`config.mk`:
```
export PLATFORM = asap7
export DESIGN_NAME = seg7_scan
export DESIGN_NICKNAME = d
export VERILOG_FILES = /design/src/rtl/seg7_pkg.sv /design/src/rtl/hex7seg.sv /design/src/rtl/seg7_scan.sv
export SDC_FILE = /design/constraint.sdc
export NUM_CORES = 1
export LEC_CHECK = 0
export BUFFER_PORTS_ARGS = -buffer_cell BUFx2_ASAP7_75t_R
export CORE_ASPECT_RATIO = 0.5
export CORE_MARGIN = 1
export CORE_UTILIZATION = 41
export CORNER = TC
export CTS_BUF_LIST = BUFx4_ASAP7_75t_R BUFx8_ASAP7_75t_R
export DETAILED_ROUTE_END_ITERATION = 8
export MAX_ROUTING_LAYER = M5
export SYNTH_ARGS = -nofsm -noshare
export SYNTH_HDL_FRONTEND = slang
export SYNTH_SLANG_ARGS = --single-unit
```
`constraint.sdc`:
```
# times in ps, capacitances in fF
create_clock -name mclk -period 330 [get_ports mclk]
set_clock_uncertainty 5 [all_clocks]
set_input_delay 0 -clock mclk [delete_from_list [all_inputs] [get_ports mclk]]
set_output_delay 0 -clock mclk [all_outputs]
set_load 0.5 [all_outputs]
```
`src/rtl/seg7_pkg.sv`:
```
// Shared seven-segment constants: active-low {g,f,e,d,c,b,a}
// glyph patterns for hex digits plus the all-off codes.
package seg7_pkg;

    localparam logic [6:0] SEG_0 = 7'b1000000;
    localparam logic [6:0] SEG_1 = 7'b1111001;
    localparam logic [6:0] SEG_2 = 7'b0100100;
    localparam logic [6:0] SEG_3 = 7'b0110000;
    localparam logic [6:0] SEG_4 = 7'b0011001;
    localparam logic [6:0] SEG_5 = 7'b0010010;
    localparam logic [6:0] SEG_6 = 7'b0000010;
    localparam logic [6:0] SEG_7 = 7'b1111000;
    localparam logic [6:0] SEG_8 = 7'b0000000;
    localparam logic [6:0] SEG_9 = 7'b0010000;
    localparam logic [6:0] SEG_A = 7'b0001000;
    localparam logic [6:0] SEG_B = 7'b0000011;
    localparam logic [6:0] SEG_C = 7'b1000110;
    localparam logic [6:0] SEG_D = 7'b0100001;
    localparam logic [6:0] SEG_E = 7'b0000110;
    localparam logic [6:0] SEG_F = 7'b0001110;

    localparam logic [6:0] SEG_BLANK = 7'h7F;
    localparam logic [3:0] AN_OFF    = 4'hF;

endpackage

```
`src/rtl/hex7seg.sv`:
```
// Combinational nibble to active-low seven-segment decoder,
// shared by the board's display blocks.
module hex7seg
    import seg7_pkg::*;
(
    input  logic [3:0] nib,
    output logic [6:0] seg
);

    always_comb begin
        seg = SEG_BLANK;
        unique case (nib)
            4'h0: seg = SEG_0;
            4'h1: seg = SEG_1;
            4'h2: seg = SEG_2;
            4'h3: seg = SEG_3;
            4'h4: seg = SEG_4;
            4'h5: seg = SEG_5;
            4'h6: seg = SEG_6;
            4'h7: seg = SEG_7;
            4'h8: seg = SEG_8;
            4'h9: seg = SEG_9;
            4'hA: seg = SEG_A;
            4'hB: seg = SEG_B;
            4'hC: seg = SEG_C;
            4'hD: seg = SEG_D;
            4'hE: seg = SEG_E;
            4'hF: seg = SEG_F;
        endcase
    end

endmodule

```
`src/rtl/seg7_scan.sv`:
```
// Four-digit multiplexed seven-segment driver with frame-latched
// data, leading-zero blanking and an anode guard after each advance.
module seg7_scan
    import seg7_pkg::*;
#(
    parameter int DIGITS   = 4,
    parameter int TICK_DIV = 32768,
    parameter int GUARD    = 64
) (
    input  logic                  mclk,
    input  logic                  clr,
    input  logic [4*DIGITS-1:0]   value,
    input  logic [DIGITS-1:0]     dp,
    input  logic [DIGITS-1:0]     digit_en,
    input  logic                  lzb,
    output logic [DIGITS-1:0]     an,
    output logic [6:0]            seg,
    output logic                  dp_n,
    output logic                  scan_tick
);

    localparam int CW = $clog2(TICK_DIV);
    localparam int IW = $clog2(DIGITS);

    logic [CW-1:0]         cnt;
    logic [CW-1:0]         gcnt;
    logic [IW-1:0]         idx;
    logic                  pend;
    logic [4*DIGITS-1:0]   value_s;
    logic [DIGITS-1:0]     dp_s;
    logic [DIGITS-1:0]     en_s;
    logic                  lzb_s;

    logic [DIGITS-1:0]     blank;
    logic                  term;
    logic                  last;
    logic                  cur_blank;
    logic [3:0]            nib;
    logic [6:0]            dec;

    assign term      = (cnt == CW'(TICK_DIV - 1));
    assign last      = (idx == IW'(DIGITS - 1));
    assign nib       = value_s[4*idx +: 4];
    assign cur_blank = blank[idx];

    // A digit is dark if disabled, or if it and every digit above it are zero
    always_comb begin
        blank = '0;
        for (int k = 0; k < DIGITS; k++) begin
            blank[k] = !en_s[k]
                || (lzb_s && (k != 0)
                    && ((value_s >> (4*k)) == '0));
        end
    end

    hex7seg u_dec (
        .nib (nib),
        .seg (dec)
    );

    always_ff @(posedge mclk) begin
        if (clr) begin
            cnt       <= '0;
            idx       <= '0;
            gcnt      <= '0;
            pend      <= 1'b1;
            value_s   <= '0;
            dp_s      <= '0;
            en_s      <= '0;
            lzb_s     <= 1'b0;
            an        <= AN_OFF;
            seg       <= SEG_BLANK;
            dp_n      <= 1'b1;
            scan_tick <= 1'b0;
        end else begin
            scan_tick <= 1'b0;
            if (gcnt != '0) begin
                gcnt <= gcnt - 1'b1;
            end
            if (term) begin
                cnt       <= '0;
                idx       <= last ? '0 : idx + 1'b1;
                scan_tick <= 1'b1;
                gcnt      <= CW'(GUARD);
            end else begin
                cnt <= cnt + 1'b1;
            end
            // Latch a whole frame at once so a frame never tears
            if (pend || (term && last)) begin
                pend    <= 1'b0;
                value_s <= value;
                dp_s    <= dp;
                en_s    <= digit_en;
                lzb_s   <= lzb;
            end
            an   <= ((gcnt != '0) || cur_blank)
                    ? AN_OFF : ~(DIGITS'(1) << idx);
            seg  <= cur_blank ? SEG_BLANK : dec;
            dp_n <= cur_blank | ~dp_s[idx];
        end
    end

endmodule

```
==> impl_metrics.sql <==
INSERT INTO impl_metrics (metric_group, metric, value, unit) VALUES
('worst_setup_path', 'ordered_list_of_cells_on_the_worst_path', 'OR4x1 -> OR3x1 -> OA31x2 -> BUFx6f -> NAND2x1 -> OA211x2 -> BUFx2', ''),
('cts', 'h-tree-depth', '3', ''),
('synth', 'synth.ff_latch_count', '71', ''),
('worst_setup_path', 'critical_path_buf_inv_count', '2', ''),
('sta', 'timing_worst_slew_pin_value', '170', 'ps'),
('floorplanning', 'die-width', '17.4', 'um'),
('synth', 'synthDistinctLibCells', '36', ''),
('drt', 'routedLengthm2', '353', 'um'),
('pwr', 'finalPower', '0.494', 'mW'),
('global_route', 'groute.usage.overall', '8.80', '%'),
('finish', 'post_route_cells_drive_above_1_share', '52.9', '%'),
('floorplanning', 'die_area', '169', 'um2'),
('finish', 'multiInputGateArea', '25.4', 'um2'),
('floorplanning', 'coreArea', '116', 'um2'),
('worst_setup_path', 'critical_path.max_fanout', '25', ''),
('global_route', 'grt_overflow', '0', ''),
('drt', 'antenna_violating_nets_post_route', '0', ''),
('synth', 'synth_sequential_area_ratio', '42.4', '%'),
('synth', 'ys_warn_count', '1', ''),
('finish', 'postLayoutCoreUtil', '51.6', '%'),
('global_route', 'first_global_vias', '3563', ''),
('drt', 'detailroute.via_count', '3530', ''),
('synth', 'synth_comb_area_leader', 'compound AO/OA/AOI/OAI gates', ''),
('finish', 'ff_latch_area', '20.7', 'um2'),
('worst_setup_path', 'setup_slack_reg_to_reg', '15', 'ps'),
('floorplanning', 'fp-row-count', '28', ''),
('worst_setup_path', 'timing.rr.start', 'cnt[6]', ''),
('drt', 'dr.pass1.iters', '2', ''),
('drt', 'drt_drc_violations_left', '0', ''),
('placement', 'gp_congestion', '0.582', ''),
('synth', 'synthCells', '344', ''),
('drt', 'routed_via_density', '6.70', ''),
('synth', 'synth-compound-area-share', '24.4', '%'),
('global_route', 'maximum_number_of_pins_on_one_net_before_global_route_repair', '30', ''),
('synth', 'ys_async_sr_fraction', '0', '%'),
('pwr', 'power_density', '8230', 'nW/um2'),
('hold_path', 'worstHoldPathType', 'primary input to flop', ''),
('hold_path', 'holdPathStages', '5', ''),
('finish', 'fill_cells', '579', ''),
('worst_setup_path', 'worst_path_top_cell_family_by_delay', 'simple AND/OR/NAND/NOR gates', ''),
('cts', 'cts-root-buf', 'BUFx4', ''),
('drt', 'm4WireLength', '53', 'um'),
('pwr', 'irDropWorstVdd', '2430', 'uV'),
('sta', 'grt_setup_unrepaired', 'false', ''),
('placement', 'instance_area_after_placement', '52.8', 'um2'),
('synth', 'postSynth.topFlopCell', 'DFFHQNx1', ''),
('cts', 'tritoncts', 'done', ''),
('cts', 'clock_latency', '65', 'ps'),
('synth', 'yosysTopAreaCell', 'DFFHQNx1', ''),
('cts', 'number_of_buffers_inserted_for_hold_repair_after_clock_tree_synthesis', '79', ''),
('finish', 'final_nets', '493', ''),
('synth', 'synth.top_cell.area_share', '42.4', '%'),
('sta', 'slew_headroom', '46.8', '%'),
('finish', 'final_area', '60.0', 'um2'),
('synth', 'post_synth_and_or_nand_nor_area_fraction', '24.4', '%'),
('synth', 'postSynthNetCount', '371', ''),
('run_status', 'outcome', 'completed', ''),
('drt', 'routed-wl-m3', '443', 'um'),
('cts', 'tritoncts_num_sinks', '71', ''),
('worst_setup_path', 'timing.critical_path.arrival', '363', 'ps'),
('drt', 'routed_wl', '879', 'um'),
('worst_setup_path', 'reg2reg_depth', '7', ''),
('synth', 'most_frequent_cell_after_synthesis', 'DFFHQNx1', ''),
('hold_path', 'worstHoldEndpoint', 'pend', ''),
('worst_setup_path', 'timing.critical_path.from_type', 'flop', ''),
('global_route', 'grt_first_pass_wirelength', '1540', 'um'),
('cts', 'clk_pin_slew_worst_paths', '24', 'ps'),
('synth', 'mappedNetlistArea', '48.9', 'um2'),
('worst_setup_path', 'worst_ep_required_time', '377', 'ps'),
('floorplanning', 'start_util', '42.0', '%'),
('synth', 'synth.cells.most_frequent', 'DFFHQNx1, NAND2x1, OA211x2', '');
[how the worst max path moves through the flow]
stage | depth (start not counted) | start | end
floorplan | 7 | cnt[0] | value_s[4]
detailed placement | 6 | cnt[6] | value_s[7]
CTS | 7 | cnt[6] | value_s[7]
finish | 7 | cnt[6] | value_s[2]
global placement | 6 | cnt[6] | value_s[5]
global route | 7 | cnt[6] | value_s[9]
[cell usage in the layout (no fill, tap or decap), drive strengths merged, types with 5 or more instances in the layout]
cell type | Yosys | routed
BUF | 18 | 138
DFFHQN | 71 | 71
NAND2 | 40 | 40
OA211 | 35 | 35
INV | 24 | 31
AND2 | 30 | 30
AND3 | 19 | 19
AO21 | 12 | 12
OR3 | 11 | 11
AND4 | 10 | 10
OA21 | 9 | 9
AO211 | 9 | 9
OR4 | 8 | 8
AOI211 | 7 | 7
OR2 | 6 | 6
OAI21 | 5 | 5
AOI21 | 5 | 5
XNOR2 | 5 | 5
[routing by layer]
metal / vias to the layer above / global-route usage (%) / share of wire [%]
M1: 1466 / - / -
M2: 1897 / 13.9 / 40
M3: 127 / 14.0 / 50
M4: 40 / 2.87 / 6.0
M5: 0 / 2.08 / 3.3
M6: 0 / - / 0
M7: - / - / 0
[metrics by stage]
step	worst slack, ps	hold slack, ps	instances
floorplan	27.4	0.519	344
global placement	39.6	8.24	432
detailed placement	36.2	8.08	432
CTS	19.6	6.28	527
global route	9.01	5.38	527
finish	14.7	9.21	527
[where the power goes]
part | leakage, nW | switching (mW) | total (mW) | internal [mW]
registers | 15.7 | 0.00757 | 0.270 | 0.262
logic | 37.9 | 0.0262 | 0.0665 | 0.0402
clock network | 1.74 | 0.0986 | 0.158 | 0.0590
[registers in the layout, summed over array words and instances, names as in the netlist, 2 cells and up]
register	flops
value_s	16
cnt	15
gcnt	15
seg	7
an	4
dp_s	4
en_s	4
idx	2
[cells by family after synthesis]
| kind of cell | Yosys count |
|---|---|
| simple gates | 130 |
| compound gates | 91 |
| flops | 71 |
| buf+inv | 42 |
| xor+xnor | 9 |
| fa+ha+maj | 1 |
[cell type report]
cell class | instances | area share (%)
clock inverters | 7 | 0.972
clock buffers | 9 | 1.53
flip-flops and latches | 71 | 34.5
inverters | 24 | 1.85
well taps | 56 | 2.72
repair buffers | 129 | 16.1
multi-input cells | 231 | 42.3
[worst register-to-register path, stage delays in order, from the launching register on]
cell and delay [ps]:
DFFHQNx1 63, OR4x1 53, OR3x1 39, OA31x2 39, BUFx6f 34, NAND2x1 23
OA211x2 29, BUFx2 19
Power figures use the tool's default switching activity.
